This design was run with a modified .lib file in place of the original IHP SG13G2 PDK's. Gate delays, capacitances and power were changed (see the excerpt below), so these are not the results of the original IHP SG13G2. The PDK's .lef, .gds and wire RC files are unchanged.

`src/rtl/z_writeback_stage_pkg.sv`:
```
// z_writeback_stage_pkg: shared encodings and width defaults for the write-back stage
package z_writeback_stage_pkg;
  localparam int DEF_DATA_W = 32;
  localparam int DEF_REG_ADDR_W = 4;
  localparam logic [1:0] WB_SEL_GPR = 2'b00;
  localparam logic [1:0] WB_SEL_LO = 2'b01;
  localparam logic [1:0] WB_SEL_HI = 2'b10;
  typedef enum logic [1:0] {
    IDLE = 2'd0,
    BEAT_LO = 2'd1,
    BEAT_HI = 2'd2,
    BEAT_GPR = 2'd3
  } wb_state_t;
endpackage

```
`src/rtl/z_writeback_stage_result_queue.sv`:
```
// z_writeback_stage_result_queue: DEPTH-entry FIFO exposing the head and the entry behind it
module z_writeback_stage_result_queue #(
  parameter int W = 8,
  parameter int DEPTH = 2
) (
  input  logic         clk,
  input  logic         rst,
  input  logic         push,
  input  logic         pop,
  input  logic [W-1:0] din,
  output logic         full,
  output logic         empty,
  output logic         multi,
  output logic [W-1:0] head,
  output logic [W-1:0] next_head
);
  localparam int AW = $clog2(DEPTH);
  localparam logic [AW:0] FULL_CNT = (AW+1)'(DEPTH);
  localparam logic [AW:0] ONE = (AW+1)'(1);
  logic [AW:0] wr_ptr, rd_ptr, rd_nxt, count;
  logic [W-1:0] mem [DEPTH];
  assign count = wr_ptr - rd_ptr;
  assign rd_nxt = rd_ptr + ONE;
  assign full = count == FULL_CNT;
  assign empty = count == '0;
  assign multi = count > ONE;
  assign head = mem[rd_ptr[AW-1:0]];
  assign next_head = mem[rd_nxt[AW-1:0]];
  always_ff @(posedge clk)
    if (rst) begin
      wr_ptr <= '0;
      rd_ptr <= '0;
    end else begin
      if (push) wr_ptr <= wr_ptr + ONE;
      if (pop) rd_ptr <= rd_nxt;
    end
  always_ff @(posedge clk)
    if (push) mem[wr_ptr[AW-1:0]] <= din;
endmodule

```
`src/rtl/z_writeback_stage.sv`:
```
// z_writeback_stage: captures ALU results into the Z pair and retires them to GPR or LO/HI
module z_writeback_stage
  import z_writeback_stage_pkg::*;
#(
  parameter int DATA_W = DEF_DATA_W,
  parameter int DEPTH = 2,
  parameter int REG_ADDR_W = DEF_REG_ADDR_W
) (
  input  logic                  clock,
  input  logic                  clear,
  input  logic [2*DATA_W-1:0]   C,
  input  logic                  Zin,
  input  logic                  wide,
  input  logic [REG_ADDR_W-1:0] dest_addr,
  output logic                  z_ready,
  output logic [DATA_W-1:0]     ZLow_out,
  output logic [DATA_W-1:0]     ZHigh_out,
  output logic                  wb_valid,
  input  logic                  wb_ready,
  output logic [1:0]            wb_sel,
  output logic [REG_ADDR_W-1:0] wb_addr,
  output logic [DATA_W-1:0]     wb_data
);
  localparam int EW = 2*DATA_W + 1 + REG_ADDR_W;
  wb_state_t state;
  logic full, empty, multi, push, pop, more, go_load, go_idle, src_wide;
  logic [EW-1:0] din, head, next_head, src;
  logic [DATA_W-1:0] hi_q;
  assign din = {C, wide, dest_addr};
  assign push = Zin && !full;
  assign pop = wb_valid && wb_ready && (state == BEAT_GPR || state == BEAT_HI);
  assign more = multi || push;
  assign go_load = state == IDLE ? !empty : pop && more;
  assign go_idle = pop && !more;
  assign z_ready = !full;
  // after a pop the next beat comes from the entry behind the head, or straight from C when that entry is being pushed now
  assign src = state == IDLE ? head : multi ? next_head : din;
  assign src_wide = src[REG_ADDR_W];
  z_writeback_stage_result_queue #(.W(EW), .DEPTH(DEPTH)) u_result_queue (
    .clk(clock),
    .rst(clear),
    .push(push),
    .pop(pop),
    .din(din),
    .full(full),
    .empty(empty),
    .multi(multi),
    .head(head),
    .next_head(next_head)
  );
  always_ff @(posedge clock)
    if (clear) begin
      state <= IDLE;
      wb_valid <= 1'b0;
      wb_sel <= WB_SEL_GPR;
      wb_addr <= '0;
      wb_data <= '0;
      hi_q <= '0;
      ZLow_out <= '0;
      ZHigh_out <= '0;
    end else begin
      if (push) begin
        ZHigh_out <= C[2*DATA_W-1:DATA_W];
        ZLow_out <= C[DATA_W-1:0];
      end
      if (go_load) begin
        state <= src_wide ? BEAT_LO : BEAT_GPR;
        wb_valid <= 1'b1;
        wb_sel <= src_wide ? WB_SEL_LO : WB_SEL_GPR;
        wb_addr <= src_wide ? '0 : src[REG_ADDR_W-1:0];
        wb_data <= src[REG_ADDR_W+1 +: DATA_W];
        hi_q <= src[EW-1 -: DATA_W];
      end else if (state == BEAT_LO && wb_ready) begin
        state <= BEAT_HI;
        wb_sel <= WB_SEL_HI;
        wb_data <= hi_q;
      end else if (go_idle) begin
        state <= IDLE;
        wb_valid <= 1'b0;
        wb_sel <= WB_SEL_GPR;
        wb_addr <= '0;
        wb_data <= '0;
      end
    end
endmodule

```
`config.mk`:
```
export PLATFORM = ihp-sg13g2
export DESIGN_NAME = z_writeback_stage
export DESIGN_NICKNAME = d
export VERILOG_FILES = /design/src/rtl/z_writeback_stage_pkg.sv /design/src/rtl/z_writeback_stage_result_queue.sv /design/src/rtl/z_writeback_stage.sv
export SDC_FILE = /design/constraint.sdc
export NUM_CORES = 1
export LEC_CHECK = 0
export BUFFER_PORTS_ARGS = -buffer_cell sg13g2_buf_1
export CAP_MARGIN = 20
export CORE_MARGIN = 20
export CORE_UTILIZATION = 59
export CTS_CLUSTER_DIAMETER = 60
export DETAILED_ROUTE_END_ITERATION = 7
export LIB_FILES = /design/modified/sg13g2_stdcell_typ_1p20V_25C.lib
export PLACE_DENSITY = 0.86
export SLEW_MARGIN = 20
export SYNTH_ARGS = -nofsm -noshare
export SYNTH_HDL_FRONTEND = slang
export SYNTH_SLANG_ARGS = --single-unit
```
`constraint.sdc`:
```
create_clock -name clock -period 1.6 [get_ports clock]
set_clock_uncertainty 0.15 [all_clocks]
set_input_delay 0 -clock clock [delete_from_list [all_inputs] [get_ports clock]]
set_output_delay 0 -clock clock [all_outputs]
set_load 0.02 [all_outputs]
```
`ihp-sg13g2_excerpts/config.mk`:
```
# Excerpt of ihp-sg13g2/config.mk
# The design's config.mk overrides what is set with ?=.
export DONT_USE_CELLS += \
sg13g2_lgcp_1 \
sg13g2_sighold \
sg13g2_slgcp_1 \
sg13g2_dfrbp_2
export CORE_MARGIN ?= 17.5
export PLACE_DENSITY ?= 0.65
export MIN_ROUTING_LAYER    ?= Metal2
export MAX_ROUTING_LAYER    ?= Metal5
```
`ihp-sg13g2_excerpts/tech.lef`:
```
# Excerpt of ihp-sg13g2/lef/sg13g2_tech.lef
LAYER Metal2
  TYPE ROUTING ;
  DIRECTION VERTICAL ;
  PITCH 0.48 ;
  WIDTH 0.20 ;
END Metal2
LAYER Metal3
  TYPE ROUTING ;
  DIRECTION HORIZONTAL ;
  PITCH 0.42 ;
  WIDTH 0.20 ;
END Metal3
LAYER Metal4
  TYPE ROUTING ;
  DIRECTION VERTICAL ;
  PITCH 0.48 ;
  WIDTH 0.20 ;
END Metal4
LAYER Metal5
  TYPE ROUTING ;
  DIRECTION HORIZONTAL ;
  PITCH 0.42 ;
  WIDTH 0.20 ;
END Metal5
# Excerpt of ihp-sg13g2/lef/sg13g2_stdcell.lef
SITE CoreSite
  CLASS CORE ;
  SIZE 0.48 BY 3.78 ;
END CoreSite
```
`ihp-sg13g2_excerpts/setRC.tcl`:
```
# Excerpt of ihp-sg13g2/setRC.tcl
# Resistance in kohm and capacitance in pF, per um of wire. Final timing uses extracted values instead.
set_layer_rc -layer Metal2 -resistance 2.53519E-03 -capacitance 1.69121E-04
set_layer_rc -layer Metal3 -resistance 1.54329E-03 -capacitance 1.82832E-04
set_layer_rc -layer Metal4 -resistance 6.31424E-04 -capacitance 1.66454E-04
set_layer_rc -layer Metal5 -resistance 6.84051E-04 -capacitance 8.57431E-05
set_wire_rc -signal -resistance 2.07259E-03 -capacitance 1.73072E-04
set_wire_rc -clock -resistance 2.48603E-03 -capacitance 1.44812E-04
```
`ihp-sg13g2_excerpts/modified/cells.lib`:
```
/* modified .lib: these are not the original PDK's values */
/* Excerpt of the modified library that the flow read. Cells: for some kinds of gate, the type with
   the most total area after synthesis of run 1. It also covers part of the worst setup path after
   layout of run 1. Some of that path's arcs have their delay table, with only the index points near
   the path's slews and loads. Further tables are examples, with their first few index points only.
   Other cells, attributes and tables are omitted. */
/* /design/modified/sg13g2_stdcell_typ_1p20V_25C.lib (modified) */
library (sg13g2_stdcell_typ_1p20V_25C) {
  delay_model : table_lookup;
  capacitive_load_unit (1,pf);
  leakage_power_unit : "1pW";
  time_unit : "1ns";
  voltage_unit : "1V";
  nom_voltage : 1.2;
  power_lut_template (POWER_7x7ds1) {
    variable_1 : input_transition_time;
    variable_2 : total_output_net_capacitance;
  }
  lu_table_template (TIMING_DELAY_7x7ds1) {
    variable_1 : input_net_transition;
    variable_2 : total_output_net_capacitance;
  }
  power_lut_template (passive_POWER_7x1ds1) {
    variable_1 : input_transition_time;
  }
  cell (sg13g2_a21oi_1) {
    area : 9.072;
    cell_leakage_power : 58.3833;
    pin (Y) {
      direction : "output";
      function : "!((A1*A2)+B1)";
      timing () {
        related_pin : "A2";
        timing_sense : negative_unate;
        timing_type : combinational;
        cell_rise (TIMING_DELAY_7x7ds1) {
          index_1 ("0.0186, 0.0966");
          index_2 ("0.001, 0.0234");
          values ( \
            "0.0445059, 0.151025", \
            "0.0673308, 0.177906" \
          );
        }
      }
    }
    pin (A1) {
      direction : "input";
      capacitance : 0.00334545;
      rise_capacitance : 0.00331437;
      fall_capacitance : 0.00337653;
    }
    pin (A2) {
      direction : "input";
      capacitance : 0.00338493;
      rise_capacitance : 0.00343636;
      fall_capacitance : 0.00333351;
    }
    pin (B1) {
      direction : "input";
      capacitance : 0.0031949;
      rise_capacitance : 0.00327317;
      fall_capacitance : 0.00311665;
    }
  }
  cell (sg13g2_and3_1) {
    area : 12.7008;
    cell_leakage_power : 87.9972;
    pin (X) {
      direction : "output";
      function : "(A*B*C)";
      timing () {
        related_pin : "A";
        timing_sense : positive_unate;
        timing_type : combinational;
        cell_rise (TIMING_DELAY_7x7ds1) {
          index_1 ("0.0186, 0.0966, 0.174");
          index_2 ("0.001, 0.0234");
          values ( \
            "0.0827084, 0.152267", \
            "0.111964, 0.181993", \
            "0.133261, 0.204702" \
          );
        }
      }
    }
    pin (A) {
      direction : "input";
      capacitance : 0.00235822;
      rise_capacitance : 0.0023516;
      fall_capacitance : 0.00236483;
    }
    pin (B) {
      direction : "input";
      capacitance : 0.0023384;
      rise_capacitance : 0.00237757;
      fall_capacitance : 0.00229923;
    }
    pin (C) {
      direction : "input";
      capacitance : 0.00234591;
      rise_capacitance : 0.00239625;
      fall_capacitance : 0.00229557;
    }
  }
  cell (sg13g2_buf_1) {
    area : 7.2576;
    cell_leakage_power : 84.9441;
    pin (X) {
      direction : "output";
      function : "A";
      timing () {
        related_pin : "A";
        timing_sense : positive_unate;
        timing_type : combinational;
        cell_rise (TIMING_DELAY_7x7ds1) {
          index_1 ("0.0186, 0.0966, 0.174");
          index_2 ("0.0234, 0.039, 0.0648, 0.108");
          values ( \
            "0.0991709, 0.136646, 0.198504, 0.301833", \
            "0.128336, 0.165872, 0.227633, 0.331121", \
            "0.14687, 0.184335, 0.2462, 0.349549" \
          );
        }
      }
    }
    pin (A) {
      direction : "input";
      capacitance : 0.00258026;
      rise_capacitance : 0.00261371;
      fall_capacitance : 0.00254682;
    }
  }
  cell (sg13g2_dfrbpq_1) {
    area : 48.9888;
    cell_leakage_power : 239.943;
    pin (Q) {
      direction : "output";
      function : "IQ";
      timing () {
        related_pin : "CLK";
        timing_sense : non_unate;
        timing_type : rising_edge;
        cell_rise (TIMING_DELAY_7x7ds1) {
          index_1 ("0.0186, 0.0966");
          index_2 ("0.039, 0.0648, 0.108");
          values ( \
            "0.214546, 0.272761, 0.36959", \
            "0.245539, 0.303463, 0.400356" \
          );
        }
      }
    }
    pin (CLK) {
      direction : "input";
      capacitance : 0.00307434;
      rise_capacitance : 0.00329598;
      fall_capacitance : 0.00281577;
      internal_power () {
        rise_power (passive_POWER_7x1ds1) {
          index_1 ("0.0186, 0.0966, 0.174");
          values ( \
            "0.0112677, 0.0108737, 0.0109006" \
          );
        }
      }
    }
    pin (D) {
      direction : "input";
      capacitance : 0.00157578;
      rise_capacitance : 0.00156458;
      fall_capacitance : 0.00158699;
    }
    pin (RESET_B) {
      direction : "input";
      capacitance : 0.00564619;
      rise_capacitance : 0.00565721;
      fall_capacitance : 0.005637;
    }
    ff (IQ,IQN) {
      clear : "RESET_B'";
      clocked_on : "CLK";
      next_state : "D";
    }
  }
  cell (sg13g2_inv_1) {
    area : 5.4432;
    cell_leakage_power : 30.8716;
    pin (Y) {
      direction : "output";
      function : "!(A)";
      timing () {
        related_pin : "A";
        timing_sense : negative_unate;
        timing_type : combinational;
        cell_rise (TIMING_DELAY_7x7ds1) {
          index_1 ("0.0186, 0.0966");
          index_2 ("0.001, 0.0234, 0.039");
          values ( \
            "0.0125445, 0.0517871, 0.0781636", \
            "0.0242984, 0.0777012, 0.105129" \
          );
        }
      }
    }
    pin (A) {
      direction : "input";
      capacitance : 0.00312552;
      rise_capacitance : 0.00318193;
      fall_capacitance : 0.00306912;
    }
  }
  cell (sg13g2_mux2_1) {
    area : 18.144;
    cell_leakage_power : 236.485;
    pin (X) {
      direction : "output";
      function : "(!S*A0)+(S*A1)";
      timing () {
        related_pin : "A0";
        timing_sense : positive_unate;
        timing_type : combinational;
        cell_fall (TIMING_DELAY_7x7ds1) {
          index_1 ("0.0186, 0.0966");
          index_2 ("0.001, 0.0234, 0.039");
          values ( \
            "0.079692, 0.140725, 0.171456", \
            "0.105602, 0.167529, 0.198414" \
          );
        }
      }
      internal_power () {
        related_pin : "S";
        rise_power (POWER_7x7ds1) {
          index_1 ("0.0186, 0.0966");
          index_2 ("0.001, 0.0234");
          values ( \
            "0.0168828, 0.0175907", \
            "0.0167129, 0.0173849" \
          );
        }
      }
    }
    pin (A0) {
      direction : "input";
      capacitance : 0.00294738;
      rise_capacitance : 0.00299239;
      fall_capacitance : 0.00290236;
    }
    pin (A1) {
      direction : "input";
      capacitance : 0.00305769;
      rise_capacitance : 0.00310251;
      fall_capacitance : 0.00301286;
    }
    pin (S) {
      direction : "input";
      capacitance : 0.00535333;
      rise_capacitance : 0.00540239;
      fall_capacitance : 0.00530427;
    }
  }
  cell (sg13g2_nand2_1) {
    area : 7.2576;
    cell_leakage_power : 82.0581;
    pin (Y) {
      direction : "output";
      function : "!(A*B)";
      timing () {
        related_pin : "B";
        timing_sense : negative_unate;
        timing_type : combinational;
        cell_fall (TIMING_DELAY_7x7ds1) {
          index_1 ("0.0186, 0.0966, 0.174");
          index_2 ("0.001, 0.0234");
          values ( \
            "0.0315548, 0.115358", \
            "0.053725, 0.148554", \
            "0.0665741, 0.176723" \
          );
        }
      }
      internal_power () {
        related_pin : "B";
        rise_power (POWER_7x7ds1) {
          index_1 ("0.0186, 0.0966, 0.174");
          index_2 ("0.001, 0.0234");
          values ( \
            "0.0031074, 0.00334243", \
            "0.00286439, 0.00312558", \
            "0.00304971, 0.00302734" \
          );
        }
      }
    }
    pin (A) {
      direction : "input";
      capacitance : 0.00369399;
      rise_capacitance : 0.00374738;
      fall_capacitance : 0.0036406;
    }
    pin (B) {
      direction : "input";
      capacitance : 0.00381199;
      rise_capacitance : 0.00396292;
      fall_capacitance : 0.00366106;
    }
  }
  cell (sg13g2_nor2_1) {
    area : 7.2576;
    cell_leakage_power : 57.2172;
    pin (Y) {
      direction : "output";
      function : "!(A+B)";
      timing () {
        related_pin : "A";
        timing_sense : negative_unate;
        timing_type : combinational;
        cell_rise (TIMING_DELAY_7x7ds1) {
          index_1 ("0.0186, 0.0966, 0.174");
          index_2 ("0.001, 0.0234");
          values ( \
            "0.0310414, 0.127959", \
            "0.0485518, 0.15099", \
            "0.0580663, 0.171085" \
          );
        }
      }
    }
    pin (A) {
      direction : "input";
      capacitance : 0.00392248;
      rise_capacitance : 0.00388571;
      fall_capacitance : 0.00395924;
    }
    pin (B) {
      direction : "input";
      capacitance : 0.00376559;
      rise_capacitance : 0.00386067;
      fall_capacitance : 0.00367049;
    }
  }
  cell (sg13g2_o21ai_1) {
    area : 9.072;
    cell_leakage_power : 98.7792;
    pin (Y) {
      direction : "output";
      function : "!((A1+A2)*B1)";
      timing () {
        related_pin : "A1";
        timing_sense : negative_unate;
        timing_type : combinational;
        cell_rise (TIMING_DELAY_7x7ds1) {
          index_1 ("0.0186, 0.0966, 0.174");
          index_2 ("0.001, 0.0234, 0.039");
          values ( \
            "0.046789, 0.156539, 0.231689", \
            "0.0667438, 0.179222, 0.25457", \
            "0.0797188, 0.198635, 0.274259" \
          );
        }
      }
    }
    pin (A1) {
      direction : "input";
      capacitance : 0.00421444;
      rise_capacitance : 0.00433023;
      fall_capacitance : 0.00409865;
    }
    pin (A2) {
      direction : "input";
      capacitance : 0.00417575;
      rise_capacitance : 0.00440942;
      fall_capacitance : 0.00394207;
    }
    pin (B1) {
      direction : "input";
      capacitance : 0.00401204;
      rise_capacitance : 0.00412453;
      fall_capacitance : 0.00389955;
    }
  }
  cell (sg13g2_or2_1) {
    area : 9.072;
    cell_leakage_power : 112.597;
    pin (X) {
      direction : "output";
      function : "(A+B)";
      timing () {
        related_pin : "A";
        timing_sense : positive_unate;
        timing_type : combinational;
        cell_rise (TIMING_DELAY_7x7ds1) {
          index_1 ("0.0186, 0.0966, 0.174");
          index_2 ("0.001, 0.0234, 0.039");
          values ( \
            "0.0332564, 0.0721812, 0.0978067", \
            "0.0551829, 0.0944165, 0.120073", \
            "0.0693232, 0.10907, 0.134702" \
          );
        }
      }
    }
    pin (A) {
      direction : "input";
      capacitance : 0.002765;
      rise_capacitance : 0.00275442;
      fall_capacitance : 0.00277557;
    }
    pin (B) {
      direction : "input";
      capacitance : 0.00257277;
      rise_capacitance : 0.00263084;
      fall_capacitance : 0.0025147;
    }
  }
  cell (sg13g2_tiehi) {
    area : 7.2576;
    cell_leakage_power : 27.2911;
    pin (L_HI) {
      direction : "output";
      function : "1";
    }
  }
  cell (sg13g2_xnor2_1) {
    area : 14.5152;
    cell_leakage_power : 181.133;
    pin (Y) {
      direction : "output";
      function : "!(A^B)";
      timing () {
        related_pin : "A";
        timing_sense : non_unate;
        timing_type : combinational;
        cell_rise (TIMING_DELAY_7x7ds1) {
          index_1 ("0.0186, 0.0966, 0.174");
          index_2 ("0.001, 0.0234");
          values ( \
            "0.0484125, 0.165909", \
            "0.0729246, 0.194539", \
            "0.088152, 0.219267" \
          );
        }
      }
    }
    pin (A) {
      direction : "input";
      capacitance : 0.00567801;
      rise_capacitance : 0.00571153;
      fall_capacitance : 0.00564449;
    }
    pin (B) {
      direction : "input";
      capacitance : 0.00513919;
      rise_capacitance : 0.00516071;
      fall_capacitance : 0.00511768;
    }
  }
}
```
The following results are with the modified .lib, not the original.
Cells and area after synthesis of run 1, for the excerpt's cell types.
Instances and area: dfrbpq_1 (number 280, total area 13716.9 sq um); mux2_1 (number 340, total area 6169.0 sq um); nand2_1 (number 274, total area 1988.6 sq um); a21oi_1 (number 141, total area 1279.2 sq um); buf_1 (number 55, total area 399.2 sq um); inv_1 (number 33, total area 179.6 sq um); nor2_1 (number 15, total area 108.9 sq um); xnor2_1 (number 5, total area 72.6 sq um); o21ai_1 (number 3, total area 27.2 sq um); or2_1 (number 2, total area 18.1 sq um); and3_1 (number 1, total area 12.7 sq um); tiehi (number 1, total area 7.3 sq um); other types (14) (number 176, total area 2214.2 sq um); total (number 1326, total area 26193.3 sq um).

Cell delays on the worst setup path of the routed design of run 1. Loads are pin plus wire capacitance. Wire resistance can move a delay away from a plain table lookup.

Kind: reg-to-reg. Clock arrival at the launching flip-flop: 0.2669 ns.

Arcs: dfrbpq_1 (pins CLK->Q, transitions rise->rise, wire delay to the input 0.0000 ns, input transition 0.0223 ns, load 0.0391 pF, arc delay 0.2162 ns, arrival at the output 0.4830 ns); buf_1 (pins A->X, transitions rise->rise, wire delay to the input 0.0001 ns, input transition 0.1325 ns, load 0.0426 pF, arc delay 0.1827 ns, arrival at the output 0.6658 ns); buf_1 (pins A->X, transitions rise->rise, wire delay to the input 0.0009 ns, input transition 0.1540 ns, load 0.0333 pF, arc delay 0.1654 ns, arrival at the output 0.8322 ns); buf_1 (pins A->X, transitions rise->rise, wire delay to the input 0.0005 ns, input transition 0.1219 ns, load 0.0695 pF, arc delay 0.2440 ns, arrival at the output 1.0767 ns); mux2_1 (pins S->X, transitions rise->rise, wire delay to the input 0.0017 ns, input transition 0.2465 ns, load 0.0073 pF, arc delay 0.1419 ns, arrival at the output 1.2204 ns); nand2_1 (pins B->Y, transitions rise->fall, wire delay to the input 0.0001 ns, input transition 0.0389 ns, load 0.0087 pF, arc delay 0.0672 ns, arrival at the output 1.2877 ns); mux2_1 (pins A0->X, transitions fall->fall, wire delay to the input 0.0001 ns, input transition 0.0768 ns, load 0.0051 pF, arc delay 0.1104 ns, arrival at the output 1.3982 ns); a21o_1 (pins A1->X, transitions fall->fall, wire delay to the input 0.0000 ns, input transition 0.0337 ns, load 0.0064 pF, arc delay 0.0917 ns, arrival at the output 1.4900 ns); a21oi_1 (pins A2->Y, transitions fall->rise, wire delay to the input 0.0001 ns, input transition 0.0297 ns, load 0.0038 pF, arc delay 0.0614 ns, arrival at the output 1.5515 ns).

Arrival time: 1.5515 ns. Data required time: 1.6130 ns. Setup slack: 0.0615 ns.

The following results are with the modified .lib, not the original.
==> results of run 1 <==
## per-stage QoR
step	utilization (%)	instances	hold WS, ns	TNS, ns
after floorplan	-	1605	-0.06244	0
after global placement	68.23	1853	0.03239	0
after detailed placement	68.23	1853	0.03915	0
after CTS	75.84	1988	0.07198	0
after global routing	75.93	1993	0.07117	-0.005288
final	75.93	1993	0.08946	0
## layout make-up
| type | count | area (sq um) | share of cell area, % |
|---|---|---|---|
| flip-flops and latches | 280 | 13720 | 41.33 |
| multi-input cells | 903 | 11200 | 33.75 |
| repair buffers | 435 | 3926 | 11.83 |
| clock buffers | 50 | 2050 | 6.178 |
| tie cells | 280 | 2032 | 6.123 |
| inverters | 33 | 179.6 | 0.5412 |
| clock inverters | 12 | 81.65 | 0.2460 |
## repair_timing
item / CTS / global route
endpoints found under the setup margin: 0 / 87
setup buffers: 0 / 5
gates resized for setup: 0 / 2
hold endpoints to repair: 277 / 0
hold buffers: 73 / 0
## worst max path at each step
stage / endpoint
floorplan: ZHigh_out[24]$_SDFFE_PP0P_
global placement: ZHigh_out[13]$_SDFFE_PP0P_
detailed placement: ZHigh_out[12]$_SDFFE_PP0P_
CTS: ZHigh_out[21]$_SDFFE_PP0P_
global route: ZHigh_out[21]$_SDFFE_PP0P_
finish: wb_data[0]$_SDFFE_PP0P_
## metal layers
layer   vias to the layer above  share of wire, %  track usage, %
Metal1                     5927                 -               -
Metal2                     5554                52           31.07
Metal3                      441                43           18.32
Metal4                        0               5.1          0.6349
Metal5                        -                 0               0
## power by group through the flow
stage | sequential [mW] | clock, mW | combinational (mW)
2_1_floorplan | 12.1 | 0 | 4.20
4_1_cts | 12.1 | 7.38 | 5.56
3_5_place_dp | 12.2 | 0 | 5.36
5_1_grt | 12.3 | 7.66 | 6.03
6_report | 12.2 | 7.39 | 5.65
3_3_place_gp | 12.1 | 0 | 5.21
## worst min-delay path, delay by kind of cell (launching register included)
family | cells | cell delay (ns)
flip-flops | 1 | 0.14
AND/OR/NAND/NOR | 1 | 0.03
AO/OA/AOI/OAI | 1 | 0.04
## kinds of logic after synthesis
logic type | share of synthesized area (%)
buffers and inverters | 4.842
XOR/XNOR | 0.4433
multiplexers | 23.55
AO/OA/AOI/OAI | 10.12
other | 0.02771
AND/OR/NAND/NOR | 8.652
flip-flops | 52.37
## registers in the layout (all words and copies together), names as in the netlist, named ones only
register               cells
wb_addr                    4
wb_data                   32
u_result_queue.mem       138
u_result_queue.rd_ptr      2
ZLow_out                  32
wb_valid                   1
state                      2
hi_q                      32
u_result_queue.wr_ptr      2
wb_sel                     2
ZHigh_out                 32
## cell usage in the layout, fill, tap and decap left out, types with 4 or more instances in the layout
master / instances
buf_16: 40
buf_2: 34
a21oi_1: 141
nand2_1: 274
mux2_1: 340
tiehi: 280
buf_4: 4
xnor2_1: 5
inv_2: 6
buf_1: 323
buf_8: 11
dfrbpq_1: 280
a221oi_1: 37
inv_1: 38
nor2_1: 15
a22oi_1: 32
a21o_1: 35
nor2b_1: 5
dlygate4sd3_1: 73
==> metrics.md, run 1 <==
| Metric | Value |
|---|---|
| WP data required | 1.61 ns |
| R2r setup slk | 0.06 ns |
| Max-slew violations | 0 |
| Tot Pwr | 25.20 mW |
| Fin nets | 2,053 |
| Setup slack after layout | 0.06146 ns |
| Die height | 250.7 um |
| Relative max-transition margin | 86.32% |
| Status | finished, final reports clean |
| Worst Hold Class | flip-flop to flip-flop |
| WL Metal2 | 30,710 um |
| Max Cap Viol | 0 |
| Pins over their fanout limit | 0 |
| Core Footprint | 43,710 sq um |
| GRT Resource Usage Total | 12.15% |
| Layout area overhead | 26.70% |
| Pint | 19.74 mW |
| DR WL Metal3 | 24,970 um |
| Critical Path AT | 1.55 ns |
| Share of layout cells above drive strength 1 | 4.917% |
| R2r startpoint | u_result_queue.rd_ptr[0]$_SDFFE_PP0P_ |
| I/O pin count | 177 |
| Tap cells | 0 |
| DP HPWL | 42,740 um |
| Crit path time final | 1.539 ns |
| Initial antenna violation count | 0 |
| First-pass GRT wire length | 88,800 um |
| Type of origin of the critical path | flip-flop |
| Via Count | 11,922 |
| RePlAce Congestion | 0.5121 |
| Wire length per cell | 29.44 um |
| Slowest cell on crit path | buf_1 |
| Die X | 250.7 um |
| Sequential fraction of the synthesis area | 52.37% |
| Total gr overflow | 0 |
| Site Rows | 55 |
| CTS tree | built |
| Hold path depth | 2 |
| CP cell instances | buf_1 > buf_1 > buf_1 > mux2_1 > nand2_1 > mux2_1 > a21o_1 > a21oi_1 |
| Actual slew at the worst max-slew pin | 0.3429 ns |
| R2R Path End | wb_data[0]$_SDFFE_PP0P_ |
| Crit path capture type | flip-flop |
| Initial Utilization | 59.93% |
| Switching share of power | 21.66% |
| Hold Path Origin | ZLow_out[8]$_SDFFE_PP0P_ |
| Die ar. | 62,850 sq um |
| Top-count cell post-synth | mux2_1 |
| Max Fclk | 0.6500 GHz |
| Final Cell Area | 33,190 sq um |
| Crit-path max FO | 8 |
| Seq cells post-synth | 280 |
| 1st-iter DRT viols | 709 |
| Syn avg cell area | 19.75 sq um |
| Register clock-pin slew on the reported worst setup and hold paths | 0.02 ns |
| Distinct cells, synth | 26 |
| Fillers | 1,683 |
| Synthesized area | 26,190 sq um |
| Crit Path Category | flip-flop to flip-flop |
| Power Dens Cells | 759.2 nW/um^2 |
| Pin count of the biggest net entering global routing | 9 |
| Post-synth top area share | 52.37% |
| Port Buffers | 176 |
| # clock sinks | 280 |
| Post-DP Area | 29,820 sq um |
| Cells after synthesis | 1,326 |
| Period utilization | 96.16% |
| Commonest cells post-synth | mux2_1, dfrbpq_1, nand2_1, a21oi_1, buf_1 |
| Peak VDD IR | 14.98 mV |
| Flop pwr share | 48.2% |
| CP Depth | 8 |
| Worst path bufs/invs | 3 |
| Routed wl Metal4 | 2995 um |
| Antenna Cells | 0 |
| CTS buffer count | 47 |
| Main synth FF type | dfrbpq_1 |
| Critical path's most frequent cell | buf_1 |
| Leakage power | 526.4 nW |
| Crit. Startpoint | u_result_queue.rd_ptr[0]$_SDFFE_PP0P_ |
| Final hold violation count | 0 |
| Post-route ant nets | 0 |
| DR vias/cell | 5.982 |
| Vias in the first global route | 12,263 |
| Final setup viols | 0 |
| Sw power | 5.457 mW |
| First-pass DRT Iterations | 5 |
| Max clock buf depth | 3 |
| Clk Latency, worst-skew pair | 0.27 ns |
| Cell family with most CP delay | buffers and inverters |
| Area leader, netlist | dfrbpq_1 |
| DRC | 0 |
| Hold endpoint | ZLow_out[8]$_SDFFE_PP0P_ |
| DRT Wirelength | 58,680 um |
| Cells on worst reg2reg path | 8 |
| Setup WS pre-CTS | 0.05288 ns |
| Clock group share of total power | 29.3% |
| Root Buffer Master | buf_8 |
| Synth area leaders | dfrbpq_1, mux2_1, nand2_1, a21oi_1, a221oi_1 |
| Yosys warns | 1 |
| Slowest stage delay, CP | 0.24 ns |
| H-tree Lvls | 3 |
| Combinational share of power | 22.4% |
Power figures use the tool's default switching activity.
==> run 2, diff against run 1 <==
- REMOVE_ABC_BUFFERS: not set -> 1
The following results are with the modified .lib, not the original.
==> run 2 against run 1 <==
Largest power group unchanged. Sequential cell count stayed put. Design area is 0.58% higher. Cell count hardly changed. Wire length is 3.0% lower. Clock power is 1% higher. Highest routed layer is now Metal5.
==> metrics.md, run 2 (synthesized netlist as in run 1, its figures left out) <==
| Metric | Value |
|---|---|
| Status | finished, final reports clean |
| 1st-iter DRT viols | 734 (+3.5%) |
| Pin count of the biggest net entering global routing | 9 (unchanged) |
| Die ar. | 62,850 sq um (unchanged) |
| DP HPWL | 41,140 um (-3.7%) |
| Commonest cells after routing, fill and taps aside | mux2_1, buf_1, dfrbpq_1, tiehi, nand2_1 |
| Tot Pwr | 25.30 mW (+0.41%) |
| Hold Path Origin | hi_q[1]$_SDFFE_PP0P_ |
| Tap cells | 0 (unchanged) |
| Final Cell Area | 33,380 sq um (+0.58%) |
| Final Util | 76.37% (+0.44 points) |
| Site Rows | 55 (unchanged) |
| Vias in the first global route | 12,193 (-0.57%) |
| Die height | 250.7 um (unchanged) |
| DR vias/cell | 5.872 (-1.8%) |
| Max clock buf depth | 3 (unchanged) |
| Pins over their fanout limit | 0 (unchanged) |
| Relative max-transition margin | 87.84% (+1.5 points) |
| H-tree Lvls | 3 (unchanged) |
| Max Cap Viol | 0 (unchanged) |
| GRT Resource Usage Total | 11.83% (-0.32 points) |
| Crit path capture type | flip-flop |
| Fillers | 1,665 (-1.1%) |
| Post-DP Area | 29,910 sq um (+0.28%) |
| DRT Wirelength | 56,930 um (-3.0%) |
| Peak VDD IR | 11.44 mV (-24%) |
| Register clock-pin slew on the reported worst setup and hold paths | 0.02 ns (about the same) |
| Hold endpoint | hi_q[1]$_SDFFE_PP0P_ |
| Layout area overhead | 27.44% |
| Fin nets | 2,053 (unchanged) |
| Final hold violation count | 0 (unchanged) |
| DRC | 0 (unchanged) |
| Leakage power | 525.2 nW (-0.23%) |
| WP data required | 1.61 ns (about the same) |
| Max Fclk | 0.6569 GHz (+1.1%) |
| # clock sinks | 280 (unchanged) |
| Post-route ant nets | 0 (unchanged) |
| Hold path depth | 2 (unchanged) |
| Crit-path max FO | 8 (unchanged) |
| FF/Latch Area | 13,720 sq um (unchanged) |
| Type of origin of the critical path | flip-flop |
| Actual slew at the worst max-slew pin | 0.3048 ns (-0.03811 ns) |
| Die X | 250.7 um (unchanged) |
| Multi-input logic area | 11,210 sq um (about the same) |
| Power Dens Cells | 757.9 nW/um^2 (-0.17%) |
| Clk Latency, worst-skew pair | 0.27 ns (about the same) |
| CTS buffer count | 47 (unchanged) |
| R2r setup slk | 0.08 ns (+0.02 ns) |
| Initial Utilization | 59.93% (unchanged) |
| R2r startpoint | u_result_queue.rd_ptr[1]$_SDFFE_PP0P_ |
| Antenna Cells | 0 (unchanged) |
| I/O pin count | 177 (unchanged) |
| First-pass DRT Iterations | 4 (-1) |
| Share of layout cells above drive strength 1 | 5.165% (+0.25 points) |
| Worst Hold Class | flip-flop to flip-flop |
| Max reg flops | 138 (unchanged) |
| R2R Path End | wb_data[10]$_SDFFE_PP0P_ |
| First-pass GRT wire length | 87,320 um (-1.7%) |
| Port Buffers | 176 (unchanged) |
| CTS tree | built |
| Via Count | 11,708 (-1.8%) |
| Slowest cell on crit path | xnor2_1 |
| Final setup viols | 0 (unchanged) |
| Crit path time final | 1.522 ns (-0.01616 ns) |
| Crit Path Category | flip-flop to flip-flop |
| Max-slew violations | 0 (unchanged) |
| Commonest non-fill, non-tap cell in the layout | mux2_1 |
| Total gr overflow | 0 (unchanged) |
| Period utilization | 95.15% (-1.0 points) |
| Initial antenna violation count | 0 (unchanged) |
| Slowest stage delay, CP | 0.21 ns (-0.03 ns) |
| Wire length per cell | 28.55 um (-3.0%) |
| CP cell instances | xnor2_1 > xnor2_1 > buf_2 > buf_2 > mux2_1 > a21o_1 > a21oi_1 |
| Core Footprint | 43,710 sq um (unchanged) |
| Critical Path AT | 1.53 ns (-0.02 ns) |
| RePlAce Congestion | 0.5238 (+2.3%) |
| Root Buffer Master | buf_8 |
| Cells on worst reg2reg path | 7 (-1) |
## run 2: cell count changes in the layout (fill, tap and decap cells not counted)
cell / previous run / this run
buf_2: 34 / 30
buf_16: 40 / 41
buf_1: 323 / 313
dlygate4sd3_1: 73 / 76
inv_2: 6 / 2
inv_4: 1 / 0
a21oi_2: 1 / 2
buf_4: 4 / 11
a21oi_1: 141 / 140
inv_1: 38 / 42
buf_8: 11 / 16
## run 2: layer usage
layer   track usage [%]  wire length, um  vias up
Metal1                -                -     5907
Metal2            30.82            30800     5443
Metal3            17.47            23680      356
Metal4           0.4954             2448        2
Metal5                0                8        -
## run 2: through the flow
step	setup TNS, ns	cells	worst slack, ns	hold WS (ns)
2_1_floorplan	-896.10	1496	-3.863	-0.1074
3_3_place_gp	0	1852	0.1415	0.02971
3_5_place_dp	0	1852	0.09917	0.03708
4_1_cts	0	1991	0.06141	0.06669
5_1_grt	-0.001869	1994	-0.001869	0.07052
6_report	0	1994	0.07763	0.08182
## run 2: how the worst max path moves through the flow
stage	from	slack, ns	end	depth (start not counted)
finish	u_result_queue.rd_ptr[1]$_SDFFE_PP0P_	0.08	wb_data[10]$_SDFFE_PP0P_	7
global route	u_result_queue.wr_ptr[0]$_SDFFE_PP0P_	-0.002	ZLow_out[27]$_SDFFE_PP0P_	8
CTS	u_result_queue.wr_ptr[1]$_SDFFE_PP0P_	0.06	hi_q[8]$_SDFFE_PP0P_	7
detailed placement	u_result_queue.rd_ptr[0]$_SDFFE_PP0P_	0.1	wb_data[29]$_SDFFE_PP0P_	8
global placement	u_result_queue.rd_ptr[0]$_SDFFE_PP0P_	0.14	wb_data[29]$_SDFFE_PP0P_	8
floorplan	u_result_queue.rd_ptr[0]$_SDFFE_PP0P_	-3.86	hi_q[0]$_SDFFE_PP0P_	4
## run 2: critical path: cells and delay by family, from the launching register on
family                 cells  cell delay, ns
AO/OA/AOI/OAI              2            0.17
XOR/XNOR                   2            0.38
buffers and inverters      2            0.37
flip-flops                 1            0.18
multiplexers               1            0.16
## run 2: layout make-up
cell class / instances / share of cell area, %
inverter: 33 / 0.5381
multi-input combinational: 903 / 33.57
clock inverter: 11 / 0.1902
clock buffer: 52 / 6.349
sequential: 280 / 41.09
timing repair buffer: 435 / 12.17
tie: 280 / 6.088
## run 2: power by group
part / switching, mW / internal (mW)
sequential: 0.661 / 11.4
clock: 2.32 / 5.18
combinational: 2.40 / 3.30
## run 2: repair_timing
item / 4_1_cts / 5_1_grt
hold endpoints to repair: 274 / 0
setup buffers: 0 / 3
hold buffers: 76 / 0
endpoints found under the setup margin: 0 / 15
resized for setup: 0 / 10
==> run 3, diff against run 2 <==
- CELL_PAD_IN_SITES_DETAIL_PLACEMENT: not set -> 0
- CELL_PAD_IN_SITES_GLOBAL_PLACEMENT: not set -> 1
- CORE_UTILIZATION: 59 -> 49
- GPL_TIMING_DRIVEN: not set -> 0
The following results are with the modified .lib, not the original.
==> run 3 against run 2 <==
Worst setup slack got worse by 0.034 ns. Register-to-register slack got worse by 0.03 ns. Combinational power rose by 8.8%. Critical endpoint is now wb_data[17]$_SDFFE_PP0P_. Largest cell class unchanged.
==> metrics.md, run 3 (synthesized netlist as in run 1, its figures left out) <==
| Metric | Value |
|---|---|
| Status | finished, final reports clean |
| Setup WS pre-CTS | -1.471 ns (-1.570 ns) |
| Initial Utilization | 50.02% (-9.9 points) |
| Tot Pwr | 25.76 mW (+1.8%) |
| DP HPWL | 44,520 um (+8.2%) |
| CTS tree | built |
| Die X | 271.2 um (+8.2%) |
| Max Cap Viol | 0 (unchanged) |
| Hold Path Origin | clear |
| Pins over their fanout limit | 0 (unchanged) |
| Initial antenna violation count | 0 (unchanged) |
| Relative max-transition margin | 88.79% (+0.95 points) |
| WL Metal2 | 33,010 um (+7.2%) |
| CTS buffer count | 49 (+4.3%) |
| RePlAce Congestion | 0.5142 (-1.8%) |
| Final hold violation count | 0 (unchanged) |
| Hold Worst Slack | 0.07753 ns (-0.004295 ns) |
| Placed Cells incl. Taps | 1,830 (-1.2%) |
| Post-route ant nets | 0 (unchanged) |
| Type of origin of the critical path | flip-flop |
| 1st-iter DRT viols | 578 (-21%) |
| Clk Latency, worst-skew pair | 0.27 ns (about the same) |
| RSZ-0062 raised after global routing | true |
| DRT Wirelength | 60,850 um (+6.9%) |
| Finished Layout Cells | 1,997 (+0.15%) |
| Commonest cells after routing, fill and taps aside | mux2_1, tiehi, dfrbpq_1 |
| R2R Path End | wb_data[17]$_SDFFE_PP0P_ |
| Final Cell Area | 34,000 sq um (+1.9%) |
| Share of layout cells above drive strength 1 | 8.262% (+3.1 points) |
| R2r startpoint | u_result_queue.wr_ptr[1]$_SDFFE_PP0P_ |
| WP data required | 1.61 ns (about the same) |
| Root Buffer Master | buf_8 |
| Routed wl Metal4 | 1864 um (-24%) |
| Peak VDD IR | 10.90 mV (-4.7%) |
| Max Fclk | 0.6427 GHz (-2.2%) |
| Register clock-pin slew on the reported worst setup and hold paths | 0.02 ns (about the same) |
| Pin count of the biggest net entering global routing | 9 (unchanged) |
| Max-slew violations | 0 (unchanged) |
| Max reg flops | 138 (unchanged) |
| DR vias/cell | 5.817 (-0.93%) |
| GRT Resource Usage Total | 10.69% (-1.1 points) |
| Layout area overhead | 29.81% |
| Crit Path Category | flip-flop to flip-flop |
| DRC | 0 (unchanged) |
| Critical Path AT | 1.57 ns (+0.04 ns) |
| DR WL Metal3 | 25,980 um (+9.7%) |
| Tap cells | 0 (unchanged) |
| Crit-path max FO | 8 (unchanged) |
| Crit path time final | 1.556 ns (+0.03361 ns) |
| Leakage power | 758.8 nW (+44%) |
| R2r setup slk | 0.04 ns (-0.03 ns) |
| Die height | 271.2 um (+8.2%) |
| Final Util | 64.94% (-11 points) |
| # clock sinks | 280 (unchanged) |
| Setup slack after layout | 0.04402 ns (-0.03361 ns) |
| Via Count | 11,617 (-0.78%) |
| Total gr overflow | 0 (unchanged) |
| Crit path capture type | flip-flop |
| Core Footprint | 52,360 sq um (+20%) |
| Wire length per cell | 30.47 um (+6.7%) |
| H-tree Lvls | 3 (unchanged) |
| Final TNS setup | 0 ns (unchanged) |
| Vias in the first global route | 12,116 (-0.63%) |
| First-pass DRT Iterations | 4 (unchanged) |
| Final setup viols | 0 (unchanged) |
| Fin nets | 2,053 (unchanged) |
| Max clock buf depth | 3 (unchanged) |
| Hold path depth | 4 (+2) |
| Actual slew at the worst max-slew pin | 0.2810 ns (-0.02380 ns) |
| I/O pin count | 177 (unchanged) |
| Hold endpoint | ZHigh_out[20]$_SDFFE_PP0P_ |
| Period utilization | 97.25% (+2.1 points) |
| Worst Hold Class | input pin to flip-flop |
| First-pass GRT wire length | 91,050 um (+4.3%) |
| Post-DP Area | 29,550 sq um (-1.2%) |
| Cells on worst reg2reg path | 8 (+1) |
| Commonest non-fill, non-tap cell in the layout | mux2_1 |
| Power Dens Cells | 757.7 nW/um^2 (about the same) |
| Site Rows | 60 (+9.1%) |
| Port Buffers | 176 (unchanged) |
| Antenna Cells | 0 (unchanged) |
| Die ar. | 73,550 sq um (+17%) |
run 3: changes by cell type in the layout (fill, tap and decap cells not counted), moves of 7 or more:
cell | previous run | this run
buf_4 | 11 | 24
buf_2 | 30 | 47
buf_1 | 313 | 262
buf_8 | 16 | 27
buf_16 | 41 | 48
inv_2 | 2 | 9
run 3: per-layer routing:
layer   global-route usage [%]  vias to the layer above  part of all wire, %
Metal1                       -                     5927                    -
Metal2                   27.26                     5414                   54
Metal3                   16.49                      276                   43
Metal4                  0.1531                        0                  3.1
Metal5                       0                        -                    0
run 3: final cells by class:
class                      count  area [sq um]
multi-input combinational    903         11230
tie                          280          2032
clock inverter                17         114.3
sequential                   280         13720
timing repair buffer         433          4658
fill                        2490         18360
inverter                      33         179.6
clock buffer                  51          2074
run 3: report_power, final:
part	switching (mW)	total (mW)	internal, mW
combinational	2.55	6.19	3.64
clock	2.41	7.51	5.10
sequential	0.614	12.1	11.4
total	5.57	25.8	20.2
run 3: worst max-delay path, stage by stage (launching register included):
cell,delay [ns]
dfrbpq_1,0.19
xnor2_1,0.22
xnor2_1,0.19
buf_8,0.12
buf_4,0.13
buf_4,0.15
mux2_1,0.15
a21o_1,0.10
a21oi_1,0.06
run 3: timing repair:
action | in CTS | in global routing
pin swaps | 6 | 11
setup endpoints to repair | 277 | 184
endpoints found under the hold margin | 275 | 0
hold buffers | 76 | 0
cloned | 0 | 0
resized for setup | 135 | 43
setup buffers | 14 | 14
run 3: how the worst max path moves through the flow:
stage	startpoint	endpoint	depth (start not counted)
finish	u_result_queue.wr_ptr[1]$_SDFFE_PP0P_	wb_data[17]$_SDFFE_PP0P_	8
CTS	u_result_queue.rd_ptr[0]$_SDFFE_PP0P_	ZLow_out[23]$_SDFFE_PP0P_	11
detailed placement	u_result_queue.rd_ptr[0]$_SDFFE_PP0P_	hi_q[8]$_SDFFE_PP0P_	13
floorplan	u_result_queue.rd_ptr[0]$_SDFFE_PP0P_	hi_q[0]$_SDFFE_PP0P_	4
global route	u_result_queue.rd_ptr[0]$_SDFFE_PP0P_	ZHigh_out[14]$_SDFFE_PP0P_	10
global placement	u_result_queue.rd_ptr[0]$_SDFFE_PP0P_	hi_q[27]$_SDFFE_PP0P_	4
